### config.mk
export PLATFORM = asap7
export DESIGN_NAME = prbs_pattern_gen
export DESIGN_NICKNAME = d
export VERILOG_FILES = /design/src/rtl/prbs_pattern_gen.sv
export SDC_FILE = /design/constraint.sdc
export NUM_CORES = 1
export LEC_CHECK = 0
export BUFFER_PORTS_ARGS = -buffer_cell BUFx3_ASAP7_75t_R
export CORE_MARGIN = 1
export CORE_UTILIZATION = 45
export CORNER = BC
export DETAILED_ROUTE_END_ITERATION = 8
export PLACE_DENSITY_LB_ADDON = 0.1
export SYNTH_ARGS = -nofsm -noshare
export SYNTH_HDL_FRONTEND = slang
export SYNTH_SLANG_ARGS = --single-unit
### constraint.sdc
# times in ps, capacitances in fF
create_clock -name clk -period 230 [get_ports clk]
set_input_delay 23 -clock clk [delete_from_list [all_inputs] [get_ports clk]]
set_output_delay 23 -clock clk [all_outputs]
set_load 2 [all_outputs]
### src/rtl/prbs_pattern_gen.sv
// Test-pattern source: replays a loaded pattern n times, then streams Fibonacci LFSR data.
// Optional macro PRBS_ERR_INJ_EN adds a one-shot bit-0 error injection on random beats.
module prbs_pattern_gen #(
    parameter int                DATA_W    = 8,
    parameter int                PAT_BEATS = 4,
    parameter int                LFSR_W    = 15,
    parameter logic [LFSR_W-1:0] TAPS      = 15'h6000,
    parameter int                CNT_W     = 8
) (
    input  logic                          clk,
    input  logic                          rst,
    input  logic                          data_valid,
    input  logic [DATA_W*PAT_BEATS-1:0]   in,
    input  logic [CNT_W-1:0]              n,
    input  logic                          stop,
    input  logic                          out_ready,
`ifdef PRBS_ERR_INJ_EN
    input  logic                          err_inj,
`endif
    output logic [DATA_W-1:0]             prbs_out,
    output logic                          out_valid,
    output logic                          rand_flag,
    output logic                          seq_done,
    output logic                          busy
);

    localparam int IDX_W = (PAT_BEATS > 1) ? $clog2(PAT_BEATS) : 1;

    typedef enum logic [1:0] {IDLE, SEQ, RAND} state_t;

    state_t                        state, state_d;
    logic [DATA_W*PAT_BEATS-1:0]   pat_r, pat_d;
    logic [CNT_W-1:0]              n_r, n_d;
    logic [CNT_W-1:0]              rep_cnt, rep_d;
    logic [IDX_W-1:0]              beat_idx, idx_d;
    logic [LFSR_W-1:0]             lfsr, lfsr_d;
    logic [DATA_W-1:0]             data_r, data_d;

    logic [LFSR_W-1:0]             seed;
    logic [LFSR_W-1:0]             lfsr_step;
    logic                          accept;
    logic                          last_beat;
    logic                          last_rep;

`ifdef PRBS_ERR_INJ_EN
    logic                          err_armed, err_armed_d;
    logic                          inj;
`endif

    // Beat i of the pattern, most-significant beat first.
    function automatic logic [DATA_W-1:0] beat_of(input logic [DATA_W*PAT_BEATS-1:0] p,
                                                  input logic [IDX_W-1:0] i);
        logic [DATA_W-1:0] r;
        r = '0;
        for (int unsigned b = 0; b < PAT_BEATS; b++) begin
            if (IDX_W'(b) == i) r = p[DATA_W*(PAT_BEATS-1-b) +: DATA_W];
        end
        return r;
    endfunction

    assign accept    = out_valid & out_ready;
    assign last_beat = (beat_idx == IDX_W'(PAT_BEATS-1));
    assign last_rep  = (rep_cnt == n_r - CNT_W'(1));
    assign seed      = (in[LFSR_W-1:0] == '0) ? '1 : in[LFSR_W-1:0];
    assign lfsr_step = {lfsr[LFSR_W-2:0], ^(lfsr & TAPS)};

    always_comb begin
        state_d = state;
        pat_d   = pat_r;
        n_d     = n_r;
        rep_d   = rep_cnt;
        idx_d   = beat_idx;
        lfsr_d  = lfsr;
        data_d  = data_r;
`ifdef PRBS_ERR_INJ_EN
        err_armed_d = 1'b0;
        inj         = 1'b0;
`endif
        // A load is honoured from IDLE and from RAND; SEQ runs to completion.
        if (data_valid && (state == IDLE || state == RAND)) begin
            pat_d  = in;
            n_d    = n;
            rep_d  = '0;
            idx_d  = '0;
            lfsr_d = seed;
            if (n != '0) begin
                state_d = SEQ;
                data_d  = in[DATA_W*PAT_BEATS-1 -: DATA_W];
            end else begin
                state_d = RAND;
                data_d  = seed[DATA_W-1:0];
            end
        end else begin
            case (state)
                SEQ: begin
                    if (accept) begin
                        if (last_beat) begin
                            idx_d = '0;
                            if (last_rep) begin
                                state_d = RAND;
                                data_d  = lfsr[DATA_W-1:0];
                            end else begin
                                rep_d  = rep_cnt + CNT_W'(1);
                                data_d = beat_of(pat_r, '0);
                            end
                        end else begin
                            idx_d  = beat_idx + IDX_W'(1);
                            data_d = beat_of(pat_r, beat_idx + IDX_W'(1));
                        end
                    end
                end
                RAND: begin
                    if (stop) begin
                        state_d = IDLE;
                    end else begin
`ifdef PRBS_ERR_INJ_EN
                        err_armed_d = err_armed | err_inj;
                        if (accept) begin
                            inj         = err_armed | err_inj;
                            err_armed_d = 1'b0;
                        end
`endif
                        if (accept) begin
                            lfsr_d = lfsr_step;
`ifdef PRBS_ERR_INJ_EN
                            data_d = lfsr_step[DATA_W-1:0] ^ {{(DATA_W-1){1'b0}}, inj};
`else
                            data_d = lfsr_step[DATA_W-1:0];
`endif
                        end
                    end
                end
                default: ;
            endcase
        end
    end

    always_ff @(posedge clk or posedge rst) begin
        if (rst) begin
            state    <= IDLE;
            pat_r    <= '0;
            n_r      <= '0;
            rep_cnt  <= '0;
            beat_idx <= '0;
            lfsr     <= '1;
            data_r   <= '0;
        end else begin
            state    <= state_d;
            pat_r    <= pat_d;
            n_r      <= n_d;
            rep_cnt  <= rep_d;
            beat_idx <= idx_d;
            lfsr     <= lfsr_d;
            data_r   <= data_d;
        end
    end

`ifdef PRBS_ERR_INJ_EN
    always_ff @(posedge clk or posedge rst) begin
        if (rst) err_armed <= 1'b0;
        else     err_armed <= err_armed_d;
    end
`endif

    assign prbs_out  = data_r;
    assign out_valid = (state != IDLE);
    assign busy      = (state != IDLE);
    assign rand_flag = (state == RAND);
    assign seq_done  = (state == SEQ) & accept & last_beat & last_rep;

endmodule

# == Word level (Yosys, flattened, before mapping) ==
# Index checks and enable logic that the tools add are counted.
# Widths: inputs -> output; s select.
# word_totals
input_bits,45
word_cells,80
reg_bits,75
output_inout_bits,12
# op_classes
n_eq_ne,15
bitwise_logic,4
add_sub_neg,3
muxes,33
n_reduce_logical,18
# op_table
cell,n
$mux 8,16
$mux 15,5
$mux 2,10
$pmux 8 s2,1
$logic_not 15->1,1
$reduce_xor 15->1,1
$reduce_bool 2->1,5
$ne 3x3->1 const B,3
$add 8x1->8 const B,1
$eq 8x8->1,1
$reduce_and 4->1,2
$reduce_bool 8->1,1
$sub 8x1->8 const B,1
$ne 3x2->1 const B,2
$reduce_and 5->1,1
$and 1x1->1,4
$eq 2x2->1 const A,2
$eq 2x2->1 const B,2
$logic_not 2->1,2
$ne 2x1->1 const B,2
$pmux 2 s2,1
$ne 3x1->1 const B,1
$reduce_and 3->1,1
$reduce_bool 3->1,1
6 further kinds,6

# == Longest topological paths before layout ==
# Gate-level depths: netlist of the first run.
# logic_depth
ltp_word,10
ltp_mapped,9

# == Least setup slack after synthesis of the first run ==
# No wires, ideal clock.
# synth_timing
path_kind,register -> register
startpoint,register n_r[4]
endpoint,register rep_cnt[7]
slack_ps,-20.3
path_buffers,1
arrival_ps,235.8
setup_time_ps,14.6
path_stages_with_launch,9
required_ps,215.4
cell_sequence,DFFASRHQNx1 > AND5x2 > AO21x1 > OA33x2 > AOI211x1 > BUFx6f > OR3x2 > XOR2x2 > AND2x4
# synth_between
elab_chain_cells,4
# synth_lines
element,line_no,text
start: declaration,33,"logic [CNT_W-1:0] n_r, n_d;"
start signal: assignment,150,n_r <= n_d;
$sub 8x1->8,63,assign last_rep = (rep_cnt == n_r - CNT_W'(1));
$eq 8x8->1,63,
$ne 2x1->1 (no line),-,
$reduce_and 4->1 (no line),-,
end signal: assignment,151,rep_cnt <= rep_d;
end: declaration,34,"logic [CNT_W-1:0] rep_cnt, rep_d;"
# Every way passes these cells.
# A chain may end at the register's enable or synchronous reset.

# == Final worst setup path of the first run ==
# layout_timing
startpoint,register n_r[0]
endpoint,output port seq_done
# layout_between
elab_chain_cells,3
# layout_lines
element,line_no,text
$sub 8x1->8,63,
$eq 8x8->1,63,
$and 1x1->1,169,assign seq_done = (state == SEQ) & accept & last_beat & last_rep;
end: declaration,23,"output logic seq_done,"
# Every way passes these cells.

==> metrics, run 1 <==
status=finished, violations left; via/cell ratio=6.693; chip height=14.09 um; clk buf depth=2; largest stage delay on the critical path=50 ps; slowest CP cell=DFFASRHQNx1; Place WS=-37.06 ps; Hold Crit Class=primary input to async pin; CTS tree=built; library cells used by synthesis=34; clock latency on the worst-skew pair=48 ps; CTS buffer count=9; failing checks=negative setup slack; final hold violations=0; crit path max fanout=4; DR pass1 iterations=4; Syn Inst Count=458; Initial Util=0.4597; CP Capture Type=primary output; fmax=3705 MHz; global-route wire length before repair=2.475 mm; row cnt=44; Layout area overhead=29.17%; peak supply drop=2.901 mV; Fillers=806; most frequent cells in the layout=BUFx3, DFFASRHQNx1, TIEHIx1, BUFx2, OA21x2; hold slack=1.937 ps; post-DP HPWL=1.114 mm; Final Cycle Share=1.174; Detailed Route WL=1.528 mm; Ys Warns=1; Die ar.=198.5 um^2; # Max-Cap Violations=0; Max Clock Skew=2.801 ps; TritonCTS Sinks=75; share of post-route cells with drive strength above 1=0.4730; Total GRT Usage=0.09929; static leakage=0.05731 uW; Core Footprint=143.1 um^2; most frequent CP cell=BUFx3; antenna cells=0; Mean Syn Cell Area=0.1436 um^2; Setup violations, final=18; most common cell after layout, fill and taps aside=BUFx3; Post-route DRC=0; ys async rst share=1.000; DRT antenna net count=0; number of global-route vias before repair=4,910; Yosys reg bits=75; final setup margin=-39.91 ps; CTS root buf=BUFx4; drt wl/cell=1.977 um; sequential share of power=0.477; grt ovf=0; htree depth=3; Critical Path, Cell by Cell=AND5x2 > BUFx3 > NAND3x1 > OA211x2 > AOI211x1 > BUFx6f > AND3x1 > BUFx3; clock share of power=0.420; Detailed Route Iter0 Violations=140; synthesized area=65.77 um^2; cell-internal power=597.4 uW; worst slew pin tran=115.2 ps; largest net degree at the start of global routing=55; I/O Pins=57; sw frac=0.2713; Synth Flop Type=DFFASRHQNx1; P_sw=222.5 uW; Slew Limit Fails=0; Final nets=726; routed vias=5,174; Combinational Power Share=0.102; Critical Path RT=207 ps; Setup CP Type=register to primary output; # port buffers=56; Power per Cell Area=9651 nW/um^2; Critical Path Start Type=register; Slew Limit Headroom=0.6400; Seq/Total Area, Yosys=0.4323; minimum clock period=269.9 ps; RSZ-0062 raised after global routing=yes; critical path arrival=247 ps; CTS clock-pin slew for the worst setup and hold paths=18 ps; die extent in x=14.09 um; GPL Wtd Cong=0.5645
-- state kept, by name (all words and copies together) (netlist names) --
signal	count
state	2
rep_cnt	8
prbs_out	8
pat_r	32
n_r	8
lfsr	15
beat_idx	2
-- cell usage after synthesis, types with 2 or more instances --
cell,instances,area share
DFFASRHQNx1,75,0.43
OA21x2,57,0.088
NAND2x1,54,0.072
AND2x2,31,0.041
INVx1,28,0.019
OR3x1,28,0.037
BUFx2,24,0.027
AO21x1,22,0.029
AOI21x1,17,0.030
OR2x2,15,0.020
OAI21x1,13,0.023
AND3x1,10,0.013
NOR2x1,10,0.013
OA211x2,10,0.018
OA22x2,8,0.018
AO221x1,7,0.016
OR4x1,7,0.011
XNOR2x2,7,0.017
XOR2x2,7,0.017
AOI22x1,4,0.0089
AND4x1,3,0.0047
AO32x1,3,0.0053
OR5x1,3,0.0053
AOI211x1,2,0.0053
BUFx6f,2,0.0044
NAND3x1,2,0.0049
OR3x2,2,0.0031
-- cell families after synthesis --
kind of cell	after synthesis	synth area share
DFF	75	0.4323
xor gates and xnor gates	14	0.03414
other	1	0.0006650
and+or+nand+nor	168	0.2343
AOI/OAI and AO/OA	145	0.2472
buffers and inverters	55	0.05143
-- final cells by class --
cell class                 count  area [um^2]  area share
multi-input combinational    327        33.97      0.3999
clock buffer                  12        1.458     0.01716
inverter                      28        1.239     0.01459
tap                           88        2.566     0.03020
timing repair buffer         165        13.76      0.1620
sequential                    75        28.43      0.3346
clock inverter                 3       0.2479    0.002917
tie                           75        3.281     0.03861
-- through the flow --
stage | TNS (ps) | cell area, um^2 | instances | utilization | total power (uW)
floorplan | -89.24 | 69.02 | 532 | - | 426.7
global placement | -391.4 | 77.89 | 687 | 0.5444 | 461.7
detailed placement | -480.0 | 77.89 | 687 | 0.5444 | 461.9
CTS | -383.2 | 84.67 | 770 | 0.5918 | 822.1
global route | -393.2 | 84.96 | 773 | 0.5939 | 842.2
finish | -276.6 | 84.96 | 773 | 0.5939 | 820.0
-- path summary, 6_finish.rpt --
check	startpoint	cells past startpoint	slack (ps)	endpoint
min in group clk	in[2]	3	3	pat_r[2]
max in group asynchronous	rst	4	163	lfsr[1]
worst max register to register	n_r[3]	9	-22	rep_cnt[3]
worst min register to register	prbs_out[5]	1	39	prbs_out[5]
worst min-delay path	rst	3	2	pat_r[6]
worst max-delay path	n_r[0]	8	-40	seq_done
-- power by group through the flow --
stage	Combinational [uW]	Sequential (uW)	Clock [uW]
after floorplan	22.6	404	0
after global placement	58.6	403	0
after detailed placement	58.8	403	0
after CTS	82.7	391	348
after global routing	88.5	391	363
final	83.9	391	345
-- worst max-delay path, delay by kind of cell (launching register included) --
kind / cells / cell delay [ps]
AO/OA/AOI/OAI: 2 / 43
AND/OR/NAND/NOR: 3 / 60
flip-flops: 1 / 50
buffers and inverters: 3 / 45
-- timing repair --
item	CTS	global route
endpoints found under the hold margin	50	2
hold buffers	64	2
setup buffers	4	1
setup endpoints to repair	19	18
gates resized for setup	3	2
pin swaps	12	3
gates cloned	0	0
-- metal layers --
metal / up-vias / routed length [um] / track usage / share of wire
M1: 1959 / - / - / -
M2: 2890 / 616 / 0.2389 / 0.40
M3: 289 / 741 / 0.1949 / 0.48
M4: 36 / 126 / 0.02125 / 0.082
M5: 0 / 43 / 0.03041 / 0.028
M6: 0 / 0 / 0 / 0
M7: - / 0 / 0 / 0
Note: power is estimated with default switching activity, not from simulation.
==> inputs of run 2 (changes only) <==
--- a/constraint.sdc
+++ b/constraint.sdc
@@ -4,2 +4,2 @@
 set_output_delay 23 -clock clk [all_outputs]
-set_load 2 [all_outputs]
+set_load 5 [all_outputs]
==> run 2 against run 1 <==
Register-to-register slack worse by 9.7 ps. First-iteration DRC count is 21% higher. The flow still finishes with violations (negative setup slack). Via count is 1.4% higher. Power is 0.86% higher. Critical endpoint unchanged. Combinational power is 2% higher.
==> metrics, run 2 (same netlist as run 1, synthesis figures left out) <==
largest net degree at the start of global routing=52; Largest regs=pat_r (32), lfsr (15); via/cell ratio=6.743; antenna cells=0; TritonCTS Sinks=75; GR Util M2=0.2409; peak supply drop=2.844 mV; M4 Usage GRT=0.02347; DR pass1 iterations=4; Setup violations, final=18; Core Footprint=143.1 um^2; max FFs per register=32; die extent in x=14.09 um; drt wl/cell=2.012 um; status=finished, violations left; critical path arrival=251 ps; fmax=3650 MHz; htree depth=3; Detailed Route Iter0 Violations=170; grt ovf=0; Total GRT Usage=0.1023; Non-Filler Instances=778; Setup CP Type=register to primary output; Slew Limit Headroom=0.7051; DRT antenna net count=0; GPL Wtd Cong=0.5695; Final nets=731; Post-route DRC=0; share of post-route cells with drive strength above 1=0.4783; worst slew pin tran=94.37 ps; final hold violations=0; minimum clock period=274.0 ps; chip height=14.09 um; CTS clock-pin slew for the worst setup and hold paths=19 ps; Max Clock Skew=2.963 ps; row cnt=44; M3 GRT Util=0.2041; I/O Pins=57; routed vias=5,246; CTS root buf=BUFx4; Power per Cell Area=9639 nW/um^2; Detailed Route WL=1.565 mm; global-route wire length before repair=2.522 mm; Final Cycle Share=1.191; Initial Util=0.4597; most common cell after layout, fill and taps aside=BUFx3; static leakage=0.05829 uW; register with the most flip-flops=pat_r; CP Capture Type=primary output; crit path max fanout=3; Critical Path Start Type=register; Die ar.=198.5 um^2; CTS tree=built; DP Cell Count=684; RSZ-0062 raised after global routing=yes; Hold Crit Class=primary input to register; clock latency on the worst-skew pair=48 ps; CTS buffer count=9; Fillers=794; Place WS=-27.41 ps; # Max-Cap Violations=0; Slew Limit Fails=0; final setup margin=-43.96 ps; most frequent cells in the layout=BUFx3, DFFASRHQNx1, TIEHIx1, BUFx2, OA21x2; Critical Path RT=207 ps; number of global-route vias before repair=4,903; post-DP HPWL=1.117 mm; # port buffers=56; clk buf depth=2; failing checks=negative setup slack; Layout area overhead=30.46%; Top Usage Layer GRT=M2
[run 2: cell count changes in the layout (fill, tap and decap cells not counted), sizes merged]
| cell | delta |
|---|---|
| BUF | +5 |
[run 2: through the flow]
| step | utilization | setup TNS (ps) | cell area (um^2) | total power (uW) | hold slack (ps) |
|---|---|---|---|---|---|
| after floorplan | - | -95.24 | 69.04 | 426.7 | 27.64 |
| after global placement | 0.5435 | -271.0 | 77.76 | 461.5 | 38.45 |
| after detailed placement | 0.5435 | -359.0 | 77.76 | 461.8 | 38.59 |
| after CTS | 0.5982 | -397.5 | 85.58 | 826.7 | 0.1235 |
| after global routing | 0.5998 | -511.6 | 85.80 | 847.1 | 0.2350 |
| final | 0.5998 | -409.2 | 85.80 | 827.0 | 2.440 |
[run 2: routing by layer]
layer | routed length (um) | share of wire
M2 | 620 | 0.40
M3 | 771 | 0.49
M4 | 129 | 0.082
M5 | 43 | 0.027
M6 | 0 | 0
M7 | 0 | 0
[run 2: final timing paths]
| path | from | endpoint | slack, ps | cells past startpoint |
|---|---|---|---|---|
| max in group asynchronous | rst | lfsr[7] | 149 | 5 |
| min in group asynchronous | rst | pat_r[1] | 13 | 4 |
| min | in[0] | pat_r[0] | 2 | 3 |
| max reg2reg | n_r[2] | prbs_out[2] | -32 | 11 |
| min reg2reg | prbs_out[5] | prbs_out[5] | 39 | 1 |
| max | n_r[0] | seq_done | -44 | 8 |
[run 2: repair_timing]
action	in CTS	in global routing
cloned	1	0
pin swaps	12	2
resized for setup	8	0
setup buffers	9	0
endpoints found under the hold margin	55	3
endpoints found under the setup margin	18	18
hold buffers	66	3
[run 2: where the power goes]
group | total [uW] | internal, uW | switching, uW | leakage, uW
combinational | 85.2 | 41.6 | 43.6 | 0.0475
clock | 351 | 169 | 182 | 0.00140
sequential | 391 | 391 | 0 | 0.00938
total | 827 | 602 | 225 | 0.0583
[run 2: area by class of cell]
| class | count | area (um^2) | share of cell area |
|---|---|---|---|
| inverter | 28 | 1.239 | 0.01444 |
| timing repair buffer | 170 | 14.45 | 0.1684 |
| multi-input combinational | 327 | 34.09 | 0.3973 |
| sequential | 75 | 28.43 | 0.3314 |
| clock inverter | 3 | 0.2479 | 0.002889 |
| tap | 88 | 2.566 | 0.02991 |
| tie | 75 | 3.281 | 0.03823 |
| clock buffer | 12 | 1.502 | 0.01750 |
[run 2: worst max-delay path, stage by stage (launching register included)]
cell	delay (ps)
DFFASRHQNx1	51
AND5x2	34
BUFx3	14
NAND3x1	6
OA211x2	29
AOI211x1	17
BUFx6f	16
AND3x4	19
BUFx6f	14
==> inputs of run 3 (changes only) <==
RECOVER_POWER = 50   (was default)
==> run 3 against run 2 <==
The flow still finishes with violations (negative setup slack). Register-to-register slack about the same. Clock power is essentially flat. Die area is the same. Non-clock buffer count is the same. Count of clock-buffer cells in the layout unchanged. Largest power group unchanged. Final cell count did not move. Largest cell class unchanged. Core utilization shrank 0.12 points. Power decreased by 0.12%. Fmax hardly changed. Wire length unchanged. Critical path depth is the same.
==> metrics, run 3 (same netlist as run 1, synthesis figures left out) <==
clk buf depth=2; drt wl/cell=2.012 um; GPL Wtd Cong=0.5695; DP Area=77.76 um^2; crit path max fanout=3; most frequent cells in the layout=BUFx3, DFFASRHQNx1, TIEHIx1, BUFx2, OA21x2; via/cell ratio=6.756; number of global-route vias before repair=4,903; Power per Cell Area=9646 nW/um^2; most common cell after layout, fill and taps aside=BUFx3; antenna cells=0; DR pass1 iterations=4; Max Clock Skew=2.963 ps; TritonCTS Sinks=75; # Max-Cap Violations=0; Setup CP Type=register to primary output; global-route wire length before repair=2.522 mm; TNS Setup=-409.7 ps; final setup margin=-43.99 ps; total power=826.0 uW; Post-route DRC=0; Largest regs=pat_r (32), lfsr (15); CP Capture Type=primary output; grt ovf=0; Final nets=731; peak supply drop=2.843 mV; Detailed Route Iter0 Violations=178; Detailed Route WL=1.565 mm; I/O Pins=57; hold slack=2.440 ps; # port buffers=56; fmax=3650 MHz; Design Area, Final=85.63 um^2; final hold violations=0; largest stage delay on the critical path=51 ps; final core utilization=0.5986; row cnt=44; worst slew pin tran=155.3 ps; M3 WL=772 um; Final Cycle Share=1.191; status=finished, violations left; Total GRT Usage=0.1023; RSZ-0062 raised after global routing=yes; routed vias=5,256; Bufs and invs on worst path=3; DRT antenna net count=0; Layout area overhead=30.19%; CTS tree=built; failing checks=negative setup slack; register with the most flip-flops=pat_r; minimum clock period=274.0 ps; Critical Path RT=207 ps; critical path arrival=251 ps; die extent in x=14.09 um; Initial Util=0.4597; htree depth=3; CTS clock-pin slew for the worst setup and hold paths=19 ps; post-DP HPWL=1.117 mm; slowest CP cell=DFFASRHQNx1; chip height=14.09 um; max FFs per register=32; Setup violations, final=18; share of post-route cells with drive strength above 1=0.4768; Hold Crit Class=primary input to register; static leakage=0.05808 uW; Critical Path, Cell by Cell=AND5x2 > BUFx3 > NAND3x1 > OA211x2 > AOI211x1 > BUFx6f > AND3x4 > BUFx6f; Critical Path Start Type=register; Core Footprint=143.1 um^2; clock latency on the worst-skew pair=48 ps; Routed M4 length=130 um; most frequent CP cell=BUFx6f; Die ar.=198.5 um^2; CTS root buf=BUFx4; largest net degree at the start of global routing=52; CTS buffer count=9; delay-heaviest family, CP=simple AND/OR/NAND/NOR gates; M2 WL=620 um; Slew Limit Headroom=0.5147; Slew Limit Fails=0
[run 3: layer usage]
metal | vias to the layer above | GRT usage | part of all wire
M5 | 0 | 0.03105 | 0.027
M7 | - | 0 | 0
M4 | 38 | 0.02347 | 0.083
M6 | 0 | 0 | 0
M2 | 2936 | 0.2409 | 0.40
M1 | 1969 | - | -
M3 | 313 | 0.2041 | 0.49
[run 3: worst paths after layout]
check                      cells past startpoint     endpoint   startpoint  slack [ps]
setup / recovery                               8     seq_done       n_r[0]         -44
setup reg to reg                              11  prbs_out[1]       n_r[2]         -32
min in group asynchronous                      4     pat_r[1]          rst          33
max in group asynchronous                      5      lfsr[7]          rst          88
hold reg to reg                                1  prbs_out[5]  prbs_out[5]          39
hold / removal                                 3     pat_r[0]        in[0]           2
[run 3: repair_timing]
item / CTS / global route
gates resized for setup: 8 / 0
cloned: 1 / 0
hold buffers: 66 / 3
pin swaps: 12 / 2
endpoints found under the setup margin: 18 / 18
endpoints found under the hold margin: 55 / 3
setup buffers: 9 / 0
[run 3: per-stage QoR]
stage	setup WS, ps	cells
final	-43.99	778
after global routing	-50.79	778
after floorplan	-18.10	532
after detailed placement	-27.41	684
after global placement	-22.34	684
after CTS	-45.31	775
[run 3: power breakdown]
group | internal, uW | leakage [uW] | switching (uW)
clock | 169 | 0.00140 | 182
combinational | 40.4 | 0.0473 | 43.3
sequential | 392 | 0.00938 | 0
[run 3: final cells by class]
cell class / count / area (um^2)
tie cells: 75 / 3.281
flip-flops and latches: 75 / 28.43
repair buffers: 170 / 14.29
clock inverters: 3 / 0.2479
fillers: 794 / 57.43
well taps: 88 / 2.566
clock buffers: 12 / 1.502
inverters: 28 / 1.225
multi-input cells: 327 / 34.09
[run 3: worst reg2reg max path, stage delays in order, from the launching register on]
cell and delay (ps):
DFFASRHQNx1 50, BUFx3 19, XNOR2x2 26, XNOR2x2 21, AO211x2 18, AOI211x1 11, BUFx6f 19, BUFx3 16
BUFx6f 17, OR3x1 21, AO32x1 22, AOI22x1 10
